[src/rtl/usb_xact_ctrl_pkg.sv]
// usb_xact_ctrl_pkg: USB PIDs, transaction states and shared constants
package usb_xact_ctrl_pkg;
    typedef enum logic [3:0] {
        PID_OUT   = 4'h1,
        PID_IN    = 4'h9,
        PID_SOF   = 4'h5,
        PID_SETUP = 4'hD,
        PID_DATA0 = 4'h3,
        PID_DATA1 = 4'hB,
        PID_ACK   = 4'h2,
        PID_NACK  = 4'hA,
        PID_STALL = 4'hE
    } pid_t;

    typedef enum logic [2:0] {IDLE, RX_DATA, TX_HS, TX_DATA, WAIT_ACK} xact_state_t;

    // 18 low-speed bit times at 8 clk per bit
    localparam int USB_LS_TIMEOUT = 144;

    function automatic pid_t data_pid(input logic toggle);
        return toggle ? PID_DATA1 : PID_DATA0;
    endfunction
endpackage

[src/rtl/usb_xact_ctrl_if.sv]
// usb_xact_ctrl_if: packet decoder/encoder and endpoint buffer signals of the transaction sequencer
interface usb_xact_ctrl_if #(parameter int N_EP = 2);
    logic            rx_tok_valid;
    logic [3:0]      rx_pid;
    logic [6:0]      rx_addr;
    logic [3:0]      rx_endp;
    logic            rx_data_valid;
    logic            rx_crc_ok;
    logic            rx_hs_valid;
    logic [N_EP-1:0] ep_stall;
    logic [N_EP-1:0] in_ready;
    logic            in_consume;
    logic [N_EP-1:0] out_space;
    logic            out_commit;
    logic            out_discard;
    logic [3:0]      cur_endp;
    logic            tx_valid;
    logic [3:0]      tx_pid;
    logic            tx_ready;
    logic            tx_done;

    modport slave (
        input  rx_tok_valid, rx_pid, rx_addr, rx_endp, rx_data_valid, rx_crc_ok, rx_hs_valid,
        input  ep_stall, in_ready, out_space, tx_ready, tx_done,
        output in_consume, out_commit, out_discard, cur_endp, tx_valid, tx_pid
    );

    modport master (
        output rx_tok_valid, rx_pid, rx_addr, rx_endp, rx_data_valid, rx_crc_ok, rx_hs_valid,
        output ep_stall, in_ready, out_space, tx_ready, tx_done,
        input  in_consume, out_commit, out_discard, cur_endp, tx_valid, tx_pid
    );
endinterface

[src/rtl/usb_xact_ctrl_toggle_bank.sv]
// usb_toggle_bank: per-endpoint DATA0/DATA1 toggles for IN and OUT directions
module usb_toggle_bank #(
    parameter int N_EP = 2
) (
    input  logic       clk,
    input  logic       reset,
    input  logic [3:0] ep,
    input  logic       flip_in,
    input  logic       flip_out,
    input  logic       setup,
    output logic       tog_in,
    output logic       tog_out
);
    logic [N_EP-1:0] tin, tout, oh;

    // endpoints outside the bank select nothing, so they read 0 and never write
    assign oh      = N_EP'(1) << ep;
    assign tog_in  = |(tin & oh);
    assign tog_out = |(tout & oh);

    // SETUP forces both toggles of the endpoint to 1; otherwise flip on request
    always_ff @(posedge clk or posedge reset) begin
        if (reset) begin
            tin  <= '0;
            tout <= '0;
        end else begin
            tin  <= (tin ^ ({N_EP{flip_in}} & oh)) | ({N_EP{setup}} & oh);
            tout <= (tout ^ ({N_EP{flip_out}} & oh)) | ({N_EP{setup}} & oh);
        end
    end
endmodule

[src/rtl/usb_xact_ctrl.sv]
// usb_xact_ctrl: low-speed USB device transaction sequencer (token -> data -> handshake)
// Optional SOF frame capture with USB_SOF_FRAME_EN.
module usb_xact_ctrl
    import usb_xact_ctrl_pkg::*;
#(
    parameter int N_EP    = 2,
    parameter int TIMEOUT = USB_LS_TIMEOUT
) (
    input  logic        clk,
    input  logic        reset,
    input  logic [6:0]  dev_addr,
`ifdef USB_SOF_FRAME_EN
    input  logic [10:0] rx_frame,
    output logic [10:0] frame_no,
`endif
    usb_xact_ctrl_if.slave bus
);
    localparam int TW = $clog2(TIMEOUT + 1);

    xact_state_t     state, state_n;
    pid_t            pid_r, pid_n;
    logic [3:0]      ep_r, sel_ep;
    logic [N_EP-1:0] oh;
    logic [TW-1:0]   timer;
    logic            setup_r, setup_n, acc, load_ep;
    logic            commit_n, discard_n, consume_n;
    logic            flip_in, flip_out, setup_tog, tog_in, tog_out;
    logic            tok, match, rx_is_data, timeout, stall, ready, space;

    // IDLE decisions look at the incoming token's endpoint, later ones at the latched one
    assign sel_ep     = state == IDLE ? bus.rx_endp : ep_r;
    assign oh         = N_EP'(1) << sel_ep;
    assign stall      = |(bus.ep_stall & oh);
    assign ready      = |(bus.in_ready & oh);
    assign space      = |(bus.out_space & oh);
    assign tok        = bus.rx_tok_valid && bus.rx_pid != PID_SOF;
    assign match      = bus.rx_addr == dev_addr && {1'b0, bus.rx_endp} < 5'(N_EP);
    assign rx_is_data = bus.rx_pid == PID_DATA0 || bus.rx_pid == PID_DATA1;
    assign timeout    = timer >= TW'(TIMEOUT);
    assign bus.tx_valid = (state == TX_HS || state == TX_DATA) && !acc;
    assign bus.tx_pid   = pid_r;
    assign bus.cur_endp = ep_r;

    usb_toggle_bank #(.N_EP(N_EP)) u_tog (
        .clk(clk), .reset(reset), .ep(sel_ep),
        .flip_in(flip_in), .flip_out(flip_out), .setup(setup_tog),
        .tog_in(tog_in), .tog_out(tog_out)
    );

    // next state, handshake selection and one-cycle requests
    always_comb begin
        state_n   = state;
        pid_n     = pid_r;
        setup_n   = setup_r;
        load_ep   = 1'b0;
        commit_n  = 1'b0;
        discard_n = 1'b0;
        consume_n = 1'b0;
        flip_in   = 1'b0;
        flip_out  = 1'b0;
        setup_tog = 1'b0;
        case (state)
            IDLE: if (tok && match) begin
                if (bus.rx_pid == PID_OUT || bus.rx_pid == PID_SETUP) begin
                    load_ep = 1'b1;
                    setup_n = bus.rx_pid == PID_SETUP;
                    state_n = RX_DATA;
                end else if (bus.rx_pid == PID_IN) begin
                    load_ep = 1'b1;
                    state_n = stall || !ready ? TX_HS : TX_DATA;
                    pid_n   = stall ? PID_STALL : !ready ? PID_NACK : data_pid(tog_in);
                end
            end
            RX_DATA: if (tok) begin
                state_n = IDLE;
            end else if (bus.rx_data_valid) begin
                if (!bus.rx_crc_ok || !rx_is_data) begin
                    discard_n = 1'b1;
                    state_n   = IDLE;
                end else if (setup_r) begin
                    commit_n  = 1'b1;
                    setup_tog = 1'b1;
                    pid_n     = PID_ACK;
                    state_n   = TX_HS;
                end else begin
                    commit_n  = !stall && space && (bus.rx_pid == PID_DATA1) == tog_out;
                    discard_n = !commit_n;
                    flip_out  = commit_n;
                    pid_n     = stall ? PID_STALL : !space ? PID_NACK : PID_ACK;
                    state_n   = TX_HS;
                end
            end else if (timeout) begin
                state_n = IDLE;
            end
            TX_HS, TX_DATA: if (acc && bus.tx_done) state_n = state == TX_HS ? IDLE : WAIT_ACK;
            WAIT_ACK: if (tok) begin
                state_n = IDLE;
            end else if (bus.rx_hs_valid) begin
                consume_n = bus.rx_pid == PID_ACK;
                flip_in   = consume_n;
                state_n   = IDLE;
            end else if (timeout) begin
                state_n = IDLE;
            end
            default: state_n = IDLE;
        endcase
    end

    // state, latched transaction context, turnaround timer and registered pulses
    always_ff @(posedge clk or posedge reset) begin
        if (reset) begin
            state           <= IDLE;
            pid_r           <= PID_ACK;
            ep_r            <= '0;
            setup_r         <= 1'b0;
            acc             <= 1'b0;
            timer           <= '0;
            bus.out_commit  <= 1'b0;
            bus.out_discard <= 1'b0;
            bus.in_consume  <= 1'b0;
        end else begin
            state           <= state_n;
            pid_r           <= pid_n;
            ep_r            <= load_ep ? bus.rx_endp : ep_r;
            setup_r         <= setup_n;
            acc             <= state_n == state && (acc || (bus.tx_valid && bus.tx_ready));
            timer           <= state_n != state ? '0 : timeout ? timer : timer + 1'b1;
            bus.out_commit  <= commit_n;
            bus.out_discard <= discard_n;
            bus.in_consume  <= consume_n;
        end
    end

`ifdef USB_SOF_FRAME_EN
    // SOF carries no device address and never disturbs the transaction in flight
    always_ff @(posedge clk or posedge reset) begin
        if (reset) frame_no <= '0;
        else if (bus.rx_tok_valid && bus.rx_pid == PID_SOF) frame_no <= rx_frame;
    end
`endif
endmodule
[src/flat_wrapper.sv]
// flat-port wrapper written by rule: the top's interface ports become plain ports
module usb_xact_ctrl_flat import usb_xact_ctrl_pkg::*;
#(
    parameter int N_EP    = 2,
    parameter int TIMEOUT = USB_LS_TIMEOUT
)
  (clk, reset, dev_addr, bus_rx_tok_valid, bus_rx_pid, bus_rx_addr, bus_rx_endp, bus_rx_data_valid, bus_rx_crc_ok, bus_rx_hs_valid, bus_ep_stall, bus_in_ready, bus_out_space, bus_tx_ready, bus_tx_done, bus_in_consume, bus_out_commit, bus_out_discard, bus_cur_endp, bus_tx_valid, bus_tx_pid);
  usb_xact_ctrl_if #(.N_EP(N_EP)) bus_i ();
  input  logic clk;
  input  logic reset;
  input  logic [6:0] dev_addr;
  input wire logic [$bits(bus_i.rx_tok_valid)-1:0] bus_rx_tok_valid;
  input wire logic [$bits(bus_i.rx_pid)-1:0] bus_rx_pid;
  input wire logic [$bits(bus_i.rx_addr)-1:0] bus_rx_addr;
  input wire logic [$bits(bus_i.rx_endp)-1:0] bus_rx_endp;
  input wire logic [$bits(bus_i.rx_data_valid)-1:0] bus_rx_data_valid;
  input wire logic [$bits(bus_i.rx_crc_ok)-1:0] bus_rx_crc_ok;
  input wire logic [$bits(bus_i.rx_hs_valid)-1:0] bus_rx_hs_valid;
  input wire logic [$bits(bus_i.ep_stall)-1:0] bus_ep_stall;
  input wire logic [$bits(bus_i.in_ready)-1:0] bus_in_ready;
  input wire logic [$bits(bus_i.out_space)-1:0] bus_out_space;
  input wire logic [$bits(bus_i.tx_ready)-1:0] bus_tx_ready;
  input wire logic [$bits(bus_i.tx_done)-1:0] bus_tx_done;
  output wire logic [$bits(bus_i.in_consume)-1:0] bus_in_consume;
  output wire logic [$bits(bus_i.out_commit)-1:0] bus_out_commit;
  output wire logic [$bits(bus_i.out_discard)-1:0] bus_out_discard;
  output wire logic [$bits(bus_i.cur_endp)-1:0] bus_cur_endp;
  output wire logic [$bits(bus_i.tx_valid)-1:0] bus_tx_valid;
  output wire logic [$bits(bus_i.tx_pid)-1:0] bus_tx_pid;
  assign bus_i.rx_tok_valid = bus_rx_tok_valid;
  assign bus_i.rx_pid = bus_rx_pid;
  assign bus_i.rx_addr = bus_rx_addr;
  assign bus_i.rx_endp = bus_rx_endp;
  assign bus_i.rx_data_valid = bus_rx_data_valid;
  assign bus_i.rx_crc_ok = bus_rx_crc_ok;
  assign bus_i.rx_hs_valid = bus_rx_hs_valid;
  assign bus_i.ep_stall = bus_ep_stall;
  assign bus_i.in_ready = bus_in_ready;
  assign bus_i.out_space = bus_out_space;
  assign bus_i.tx_ready = bus_tx_ready;
  assign bus_i.tx_done = bus_tx_done;
  assign bus_in_consume = bus_i.in_consume;
  assign bus_out_commit = bus_i.out_commit;
  assign bus_out_discard = bus_i.out_discard;
  assign bus_cur_endp = bus_i.cur_endp;
  assign bus_tx_valid = bus_i.tx_valid;
  assign bus_tx_pid = bus_i.tx_pid;
  usb_xact_ctrl #(.N_EP(N_EP), .TIMEOUT(TIMEOUT)) u_core (.clk(clk), .reset(reset), .dev_addr(dev_addr), .bus(bus_i));
endmodule
[config.mk]
export PLATFORM = asap7
export DESIGN_NAME = usb_xact_ctrl_flat
export DESIGN_NICKNAME = d
export VERILOG_FILES = /design/src/rtl/usb_xact_ctrl_pkg.sv /design/src/rtl/usb_xact_ctrl_if.sv /design/src/rtl/usb_xact_ctrl_toggle_bank.sv /design/src/rtl/usb_xact_ctrl.sv /design/src/flat_wrapper.sv
export SDC_FILE = /design/constraint.sdc
export NUM_CORES = 1
export LEC_CHECK = 0
export ABC_AREA = 1
export BUFFER_PORTS_ARGS = -buffer_cell BUFx2_ASAP7_75t_R
export CORE_MARGIN = 1
export CORE_UTILIZATION = 51
export CORNER = BC
export DETAILED_ROUTE_END_ITERATION = 8
export GPL_ROUTABILITY_DRIVEN = 1
export PLACE_DENSITY = 0.82
export SYNTH_ARGS = -nofsm -noshare
export SYNTH_HDL_FRONTEND = slang
export SYNTH_SLANG_ARGS = --single-unit
[constraint.sdc]
# times in ps, capacitances in fF
create_clock -name clk -period 220 [get_ports clk]
set_clock_uncertainty 5 [all_clocks]
set_input_delay 66 -clock clk [delete_from_list [all_inputs] [get_ports clk]]
set_output_delay 66 -clock clk [all_outputs]
set_load 0.5 [all_outputs]
==> results of run 1 <==
[path summary, 6_finish.rpt]
path / endpoint / slack, ps / start
max: u_core.timer[5]$_DFFE_PP0P_ / -15 / u_core.state[1]$_DFF_PP0_
min: u_core.bus.cur_endp[0]$_DFFE_PP0P_ / 36 / bus_rx_endp[0]
max reg2reg: u_core.timer[5]$_DFFE_PP0P_ / -15 / u_core.state[1]$_DFF_PP0_
min reg2reg: u_core.u_tog.tout[0]$_DFF_PP0_ / 43 / u_core.u_tog.tout[0]$_DFF_PP0_
max in group asynchronous: u_core.state[0]$_DFF_PP0_ / 149 / reset
min in group asynchronous: u_core.u_tog.tout[1]$_DFF_PP0_ / 38 / reset
[synth_stat cells (2+ instances only)]
master / instances
AND2x2: 5
NOR3x1: 5
DFFASRHQNx1: 27
INVx2: 3
OR2x2: 2
NAND2x2: 8
NOR2x1: 22
OAI21x1: 11
AND4x1: 6
BUFx2: 2
OR3x1: 2
INVx1: 46
NAND3x1: 7
AOI21x1: 11
AO21x1: 7
NAND2x1: 24
XOR2x2: 7
NOR3x2: 9
XNOR2x2: 5
NOR2x2: 3
AND3x1: 18
[state kept, by name (all words and copies together) (netlist names)]
name                    cells
u_core.timer                8
u_core.state                3
u_core.acc                  1
u_core.u_tog.tout           2
u_core.setup_r              1
u_core.bus.out_discard      1
u_core.u_tog.tin            2
u_core.bus.tx_pid           3
u_core.bus.in_consume       1
u_core.bus.out_commit       1
u_core.bus.cur_endp         4
[through the flow]
step / setup TNS, ps / utilization (%) / std cells
after floorplan: -252 / - / 267
after global placement: -391 / 68.3 / 408
after detailed placement: -455 / 68.3 / 408
after CTS: -194 / 70.1 / 416
after global routing: -371 / 71.1 / 419
final: -220 / 71.1 / 419
[cell usage in the layout, fill, tap and decap left out, types with 3 or more instances in the layout]
cell	instances
AND2x2	5
AND3x1	16
AND4x1	5
AO21x1	7
AOI21x1	11
BUFx2	49
BUFx3	39
BUFx6f	9
DFFASRHQNx1	27
INVx1	41
INVx2	5
INVx3	3
NAND2x1	21
NAND2x2	11
NAND3x1	6
NOR2x1	17
NOR2x2	8
NOR3x1	5
NOR3x2	9
OAI21x1	11
TIEHIx1	28
XNOR2x2	5
XOR2x2	7
[power groups by stage]
stage          combinational, mW  clock [mW]  sequential, mW
2_1_floorplan              0.265           0           0.205
3_3_place_gp               0.302           0           0.205
3_5_place_dp               0.306           0           0.207
4_1_cts                    0.307       0.108           0.202
5_1_grt                    0.319       0.113           0.204
6_report                   0.308       0.107           0.201
[cell type report]
type / count / share of cell area, %
timing repair buffer: 94 / 18.4
tie: 28 / 2.79
clock buffer: 4 / 1.03
multi-input combinational: 159 / 45.3
sequential: 27 / 23.3
tap: 58 / 3.86
inverter: 49 / 5.25
[per-layer routing]
metal | vias up | wire length [um] | GRT usage [%]
M7 | - | 0 | 0
M6 | 0 | 0 | 0
M5 | 0 | 14 | 1.73
M4 | 18 | 68 | 3.14
M3 | 116 | 315 | 17.9
M2 | 1254 | 200 | 15.2
M1 | 964 | - | -
[repair_timing]
| item | 4_1_cts | 5_1_grt |
|---|---|---|
| hold buffers | 0 | 0 |
| setup endpoints to repair | 20 | 22 |
| setup buffers | 4 | 5 |
| gates resized for setup | 6 | 5 |
| pin swaps | 11 | 12 |
[worst reg2reg max path, stage by stage, from the launching register on]
cell	delay, ps
DFFASRHQNx1	47
BUFx6f	17
NAND2x2	13
NOR2x2	15
NAND2x2	9
NAND2x2	19
NOR2x2	14
AOI22x1	14
NOR2x1	13
AOI21x1	14
AOI21x1	12
BUFx6f	22
NOR3x2	11
[cells by family after synthesis]
logic type | synth area share [%]
simple gates | 42.0
buf+inv | 8.52
compound gates | 11.5
flops | 31.8
xor+xnor | 5.98
other cells | 0.136
==> results.cfg, run 1 <==
[status]
status = finished, violations left
violations = setup timing

[sta]
relSlewSlack_pct = 78.1
drv_slew = 0
finalHoldViolCount = 0
period_share_pct = 107
whs_ps = 36.0
tightest_slew_ps = 70.0
finalCriticalPeriod_ps = 235
setup_viol = 19
fmax_mhz = 4250
setup_slack_ps = -15.2
rsz0062_at_grt = yes

[power_and_ir_drop]
internal_power_mw = 0.406
p_clk_share_pct = 17.4
seqPwrFrac_pct = 32.7
powerDensity_nw_per_um2 = 14100
ir_drop_uv = 3480
combPwrFrac_pct = 50.0
swShare_pct = 34.2
total_power_mw = 0.617
p_leak_nw = 28.5
netSwitchingPower_mw = 0.211

[route]
wl_per_cell_um = 1.43
ant_nets = 0
drt_pass1_iterations = 2
routed_wl_um = 598
dr_total_vias = 2352
dr.first_iter.drc_count = 20
viasPerCell = 5.61
remaining_drc_errors = 0

[worst_setup_path]
cp_max_fo = 6
path_buf_inv = 2
cp_slowest_stage_delay_ps = 47
critPathSlowestCell = DFFASRHQNx1
r2r_cells = 12
worstPathRequired_ps = 241
cp_num_cells = 12
crit_family = simple AND/OR/NAND/NOR gates
critical_path_class = flop to flop
endpoint_kind = flop
cp_cell_sequence = BUFx6f, NAND2x2, NOR2x2, NAND2x2, NAND2x2, NOR2x2, AOI22x1, NOR2x1, AOI21x1, AOI21x1, BUFx6f, NOR3x2
arrival_ps = 256
start_kind = flop
cpMostUsedCell = NAND2x2

[synth]
synth_top_area_share_pct = 31.8
ys_ff_latch = 27
synthTopCellsByArea = DFFASRHQNx1 (32%), NOR3x2 (8.2%), NAND2x1 (6.5%), INVx1 (6.3%), NOR2x1 (6.0%)
synth_cell_types = 31
synth_ff_type = DFFASRHQNx1
yosysSeqAreaShare_pct = 31.8
yosysWarnings = 1
synthCells = 240
yosysTopAreaCell = DFFASRHQNx1
synth_area_um2 = 32.2
syn_area_per_cell_um2 = 0.134
async_reset_ff_share_pct = 100

[floorplan]
coreArea_um2 = 61.7
initial_core_util_pct = 52.1
row_count = 29
die_h_um = 9.94
ios = 48
die_x_um = 9.94
die-area_um2 = 98.8

[global_routing]
grt_pass1_wl_um = 1020
grt_max_degree = 28
grt.overflow.total = 0
grt_pass1_vias = 2422
track_usage_pct = 7.87

[clock_tree]
cts_buffers = 3
cts-root-buf = BUFx2
cts.clk_slew.worst_paths_ps = 34
cts_sinks = 27
tritoncts = built
ctsLongestPathBuffers = 2
clock_latency_ps = 38
cts_htree_levels = 1

[placed_design]
io_buffers = 46
dp_hpwl_um = 522
dp_slack_ps = -26.9
place_area_um2 = 42.2
gp_congestion = 0.532

[min_path]
hold_path_class = input port to flop
min_path_cells = 2

[final_layout]
multi_input_area_um2 = 19.9
drive_gt1_share_pct = 44.0
area_growth_pct = 36.4
layout.area.seq_um2 = 10.2
antenna_cells = 0
nNetsFinal = 398
design_area_um2 = 43.9
n_fill_cell = 325

[run]
max-cap-violations = 0
Power figures use the tool's default switching activity.
==> run 2, diff against run 1 <==
ABC_AREA = default   (was 1)
CORE_UTILIZATION = 45   (was 51)
PLACE_DENSITY = 0.75   (was 0.82)
==> run 2 against run 1 <==
Compared with the run above:
- the flow still finishes with violations (setup timing)
- critical endpoint is now u_core.u_tog.tout[0]$_DFF_PP0_
- sequential power increased by 2%
- clock power about the same
- maximum frequency increased by 2.1%
- global-route usage decreased by 0.13 points
- hold slack got worse by 0.51 ps
- critical path depth decreased by 4
- count of clock-buffer cells in the layout unchanged
- non-clock buffer count decreased by 9
==> results.cfg, run 2 <==
[status]
status = finished, violations left
violations = setup timing

[worst_setup_path]
cp_slowest_stage_delay_ps = 52
endpoint_kind = flop
cp_cell_sequence = BUFx3, AND3x4, BUFx6f, AND3x1, OR4x1, XOR2x2, AO21x1, OA211x2
arrival_ps = 251
critical_path_class = flop to flop
start_kind = flop
worstPathRequired_ps = 241
cp_max_fo = 7
critPathSlowestCell = DFFASRHQNx1

[route]
wl_m3_um = 286
dr.first_iter.drc_count = 61
remaining_drc_errors = 0
ant_nets = 0
drt_pass1_iterations = 4
viasPerCell = 6.28
routed-wl-m4_um = 77
wl_per_cell_um = 1.59
wl_m2_um = 245
highest_layer = M5
dr_total_vias = 2463
routed_wl_um = 622

[placed_design]
gp_congestion = 0.535
io_buffers = 46
placed_cells = 383
dp_slack_ps = -19.5
dp_hpwl_um = 512

[power_and_ir_drop]
ir_drop_uv = 3540
powerDensity_nw_per_um2 = 14000
total_power_mw = 0.551
p_leak_nw = 25.6

[floorplan]
row_count = 29
die-area_um2 = 101
coreArea_um2 = 62.6
initial_core_util_pct = 46.6
ios = 48
die_h_um = 10.1
die_x_um = 10.1

[synth]
synth_area_um2 = 29.2
synth_cell_types = 39
async_reset_ff_share_pct = 100
yosysTopAreaCell = DFFASRHQNx1
synthTopCellsByArea = DFFASRHQNx1 (35%), AND3x1 (6.0%), INVx1 (5.4%), XNOR2x2 (4.4%), AND4x1 (3.8%)
yosysMostFrequentCell = INVx1
syn_area_per_cell_um2 = 0.131
synthCells = 222
synth_ff_type = DFFASRHQNx1
yosysWarnings = 1
yosysSeqAreaShare_pct = 35.1
synth_commonest_cells = INVx1 (36), DFFASRHQNx1 (27), AND3x1 (20), AND4x1 (11), AO21x1 (11)
ys_ff_latch = 27
synth_top_area_share_pct = 35.1

[clock_tree]
cts_htree_levels = 1
cts-root-buf = BUFx2
cts_buffers = 3
clock_latency_ps = 38
cts_sinks = 27
tritoncts = built
ctsLongestPathBuffers = 2
holdBufCountCts = 0
cts.clk_slew.worst_paths_ps = 34

[final_layout]
nNetsFinal = 371
area_growth_pct = 34.7
n_fill_cell = 346
drive_gt1_share_pct = 42.8
final_common_cell = BUFx2
largest_reg_flops = 8
largest-register = u_core.timer
layout_common_cells = BUFx2 (49), INVx1 (34), BUFx3 (34)
antenna_cells = 0
layoutNonFillerInstCount = 392
final_util_pct = 62.8

[sta]
tightest_slew_ps = 91.2
fmax_mhz = 4340
whs_ps = 35.5
setup_slack_ps = -10.4
relSlewSlack_pct = 71.5
drv_slew = 0
setup_viol = 13
finalHoldViolCount = 0
finalCriticalPeriod_ps = 230
period_share_pct = 105
rsz0062_at_grt = yes

[min_path]
hold_path_class = input port to asynchronous set/reset pin

[global_routing]
grt.overflow.total = 0
grt_pass1_wl_um = 1020
track_usage_pct = 7.74
grt_max_degree = 16
grt_pass1_vias = 2272

[run]
max-cap-violations = 0
run 2: cell types whose count changed after synthesis, sizes merged, moves of 5 or more:
cell   previous run  this run
AND4              6        12
AOI21            11         5
INV              49        36
NAND2            32         9
NAND3             7         2
NOR2             25         9
NOR3             14         0
OA21              1         6
OR2               2         8
OR3               2        11
OR4               1         8
run 2: cells by family after synthesis:
kind of cell | after synthesis | share of synthesized area [%]
other cells | 1 | 0.150
xor+xnor | 12 | 6.60
simple gates | 95 | 32.0
compound gates | 46 | 18.9
flops | 27 | 35.1
buf+inv | 41 | 7.20
run 2: critical path: cells and delay by family, from the launching register on:
kind | cells | cell delay (ps)
AND/OR/NAND/NOR | 3 | 60
flip-flops | 1 | 52
buffers and inverters | 2 | 35
AO/OA/AOI/OAI | 2 | 33
XOR/XNOR | 1 | 31
run 2: final timing paths:
path | startpoint | end | slack [ps] | cells past startpoint
max | u_core.state[1]$_DFF_PP0_ | u_core.u_tog.tout[0]$_DFF_PP0_ | -10 | 8
max in group asynchronous | reset | u_core.bus.cur_endp[3]$_DFFE_PP0P_ | 119 | 3
min in group clk | u_core.bus.cur_endp[2]$_DFFE_PP0P_ | u_core.bus.cur_endp[2]$_DFFE_PP0P_ | 36 | 1
max reg2reg | u_core.state[1]$_DFF_PP0_ | u_core.u_tog.tout[0]$_DFF_PP0_ | -10 | 8
min reg2reg | u_core.bus.cur_endp[2]$_DFFE_PP0P_ | u_core.bus.cur_endp[2]$_DFFE_PP0P_ | 36 | 1
min | reset | u_core.state[2]$_DFF_PP0_ | 35 | 2
run 2: power breakdown:
| group | internal [mW] | switching [mW] | total, mW | leakage [nW] |
|---|---|---|---|---|
| logic | 0.139 | 0.100 | 0.239 | 22.2 |
| registers | 0.179 | 0.0254 | 0.205 | 2.99 |
| clock network | 0.0498 | 0.0567 | 0.107 | 0.359 |
run 2: through the flow:
stage,area [um2],setup TNS (ps)
3_5_place_dp,38.1,-200
5_1_grt,39.3,-160
4_1_cts,38.9,-58.3
6_report,39.3,-82.7
3_3_place_gp,38.1,-169
2_1_floorplan,30.4,-0.703
run 2: final cells by class:
| class | count | area [um2] | share of cell area [%] |
|---|---|---|---|
| clock buffers | 4 | 0.452 | 1.15 |
| inverters | 36 | 1.60 | 4.08 |
| multi-input cells | 154 | 17.0 | 43.3 |
| flip-flops and latches | 27 | 10.2 | 26.0 |
| well taps | 58 | 1.69 | 4.30 |
| tie cells | 28 | 1.22 | 3.12 |
| repair buffers | 85 | 7.06 | 18.0 |
run 2: layer usage:
layer,up-vias,GRT usage [%]
M1,978,-
M4,11,2.94
M6,0,0
M3,140,14.8
M5,0,1.57
M7,-,0
M2,1334,18.5
run 2: timing repair:
item / CTS / global route
setup buffers: 1 / 3
setup endpoints to repair: 15 / 17
hold endpoints to repair: 0 / 0
pin swaps: 13 / 9
cloned: 1 / 0
gates resized for setup: 3 / 4
==> run 3, diff against run 2 <==
CORE_UTILIZATION = 50   (was 45)
PLACE_DENSITY = 0.82   (was 0.75)
==> run 3 against run 2 <==
Compared with the run above:
- the flow still finishes with violations (setup timing)
- global-route usage grew 1.3 points
- combinational power about the same
- sequential cell count is the same
- maximum frequency up 1.4%
- critical path type unchanged
- highest routed layer unchanged
==> results.cfg, run 3 (synthesis results as in run 2) <==
[floorplan]
row_count = 27
die_x_um = 9.64
ios = 48
coreArea_um2 = 55.1
die-area_um2 = 92.9
initial_core_util_pct = 52.9
die_h_um = 9.64

[placed_design]
gp_congestion = 0.538
place_area_um2 = 38.2
io_buffers = 46
dp_hpwl_um = 510

[sta]
drv_slew = 0
finalHoldViolCount = 0
period_share_pct = 103
fmax_mhz = 4400
whs_ps = 36.4
tightest_slew_ps = 60.0
finalSetupTns_ps = -51.6
setup_viol = 10
finalCriticalPeriod_ps = 227
rsz0062_at_grt = yes
relSlewSlack_pct = 81.2
setup_slack_ps = -7.21

[global_routing]
grt.overflow.total = 0
grt_pass1_wl_um = 1060
grt_max_degree = 28
track_usage_pct = 9.05
grt_pass1_vias = 2399

[power_and_ir_drop]
powerDensity_nw_per_um2 = 13000
ir_drop_uv = 3720
p_leak_nw = 27.9

[clock_tree]
clock_latency_ps = 39
holdBufCountCts = 0
cts-root-buf = BUFx2
ctsLongestPathBuffers = 2
cts_htree_levels = 1
cts.clk_slew.worst_paths_ps = 34
tritoncts = built
cts_buffers = 3
cts_sinks = 27

[route]
routed_wl_um = 678
dr_total_vias = 2566
drt_pass1_iterations = 3
wl_per_cell_um = 1.70
remaining_drc_errors = 0
viasPerCell = 6.42
ant_nets = 0
dr.first_iter.drc_count = 50

[worst_setup_path]
critical_path_class = flop to flop
endpoint_kind = flop
worstPathRequired_ps = 244
cp_max_fo = 8
arrival_ps = 251
start_kind = flop

[final_layout]
nNetsFinal = 383
largest-register = u_core.timer
layout_common_cells = BUFx2 (49), BUFx3 (42), INVx1 (32)
area_growth_pct = 39.4
final_common_cell = BUFx2
n_fill_cell = 266
final_util_pct = 73.8
design_area_um2 = 40.7
multi_input_area_um2 = 17.4
antenna_cells = 0
layout.area.seq_um2 = 10.2
largest_reg_flops = 8
drive_gt1_share_pct = 46.2

[status]
violations = setup timing
status = finished, violations left

[run]
max-cap-violations = 0

[min_path]
hold_path_class = flop to flop
## run 3: report_power, final
part           internal [mW]  total (mW)  switching, mW  leakage [nW]
Sequential             0.179       0.205         0.0251          2.99
Clock                 0.0245      0.0820         0.0574         0.174
Combinational          0.140       0.240          0.100          24.7
## run 3: per-layer routing
metal	track usage (%)	routed length, um
M2	20.5	243
M7	0	0
M4	3.13	88
M5	2.93	22
M6	0	0
M3	17.7	324
## run 3: what timing repair did
action,4_1_cts,5_1_grt
pin swaps,13,13
setup buffers,7,6
resized for setup,12,6
endpoints found under the setup margin,15,19
gates cloned,2,0
## run 3: worst max-delay path, stage by stage (launching register included)
cell	delay [ps]
DFFASRHQNx1	60
AND3x4	34
BUFx6f	14
AND3x1	12
OR4x1	27
XOR2x2	30
AO21x1	15
AND3x1	18
## run 3: area by class of cell
class	instances	share of cell area (%)
inverter	36	4.02
clock buffer	4	0.717
tap	54	3.87
tie	28	3.01
sequential	27	25.2
timing repair buffer	96	20.3
multi-input combinational	155	42.9
## run 3: through the flow
stage | instances | worst slack, ps | total power [mW]
final | 400 | -7.21 | 0.527
after global routing | 400 | -10.1 | 0.543
after CTS | 395 | -6.96 | 0.524
after detailed placement | 382 | -21.1 | 0.447
after global placement | 382 | -17.3 | 0.445
after floorplan | 249 | -0.703 | 0.391
## run 3: path summary, 6_finish.rpt
kind / start / end / slack (ps) / depth (start not counted)
worst max-delay path: u_core.state[0]$_DFF_PP0_ / u_core.bus.out_commit$_DFF_PP0_ / -7 / 7
worst min-delay path: u_core.bus.cur_endp[1]$_DFFE_PP0P_ / u_core.bus.cur_endp[1]$_DFFE_PP0P_ / 36 / 1
worst max register to register: u_core.state[0]$_DFF_PP0_ / u_core.bus.out_commit$_DFF_PP0_ / -7 / 7
worst min register to register: u_core.bus.cur_endp[1]$_DFFE_PP0P_ / u_core.bus.cur_endp[1]$_DFFE_PP0P_ / 36 / 1
max in group asynchronous: reset / u_core.bus.cur_endp[1]$_DFFE_PP0P_ / 153 / 3
min in group asynchronous: reset / u_core.acc$_DFF_PP0_ / 39 / 3
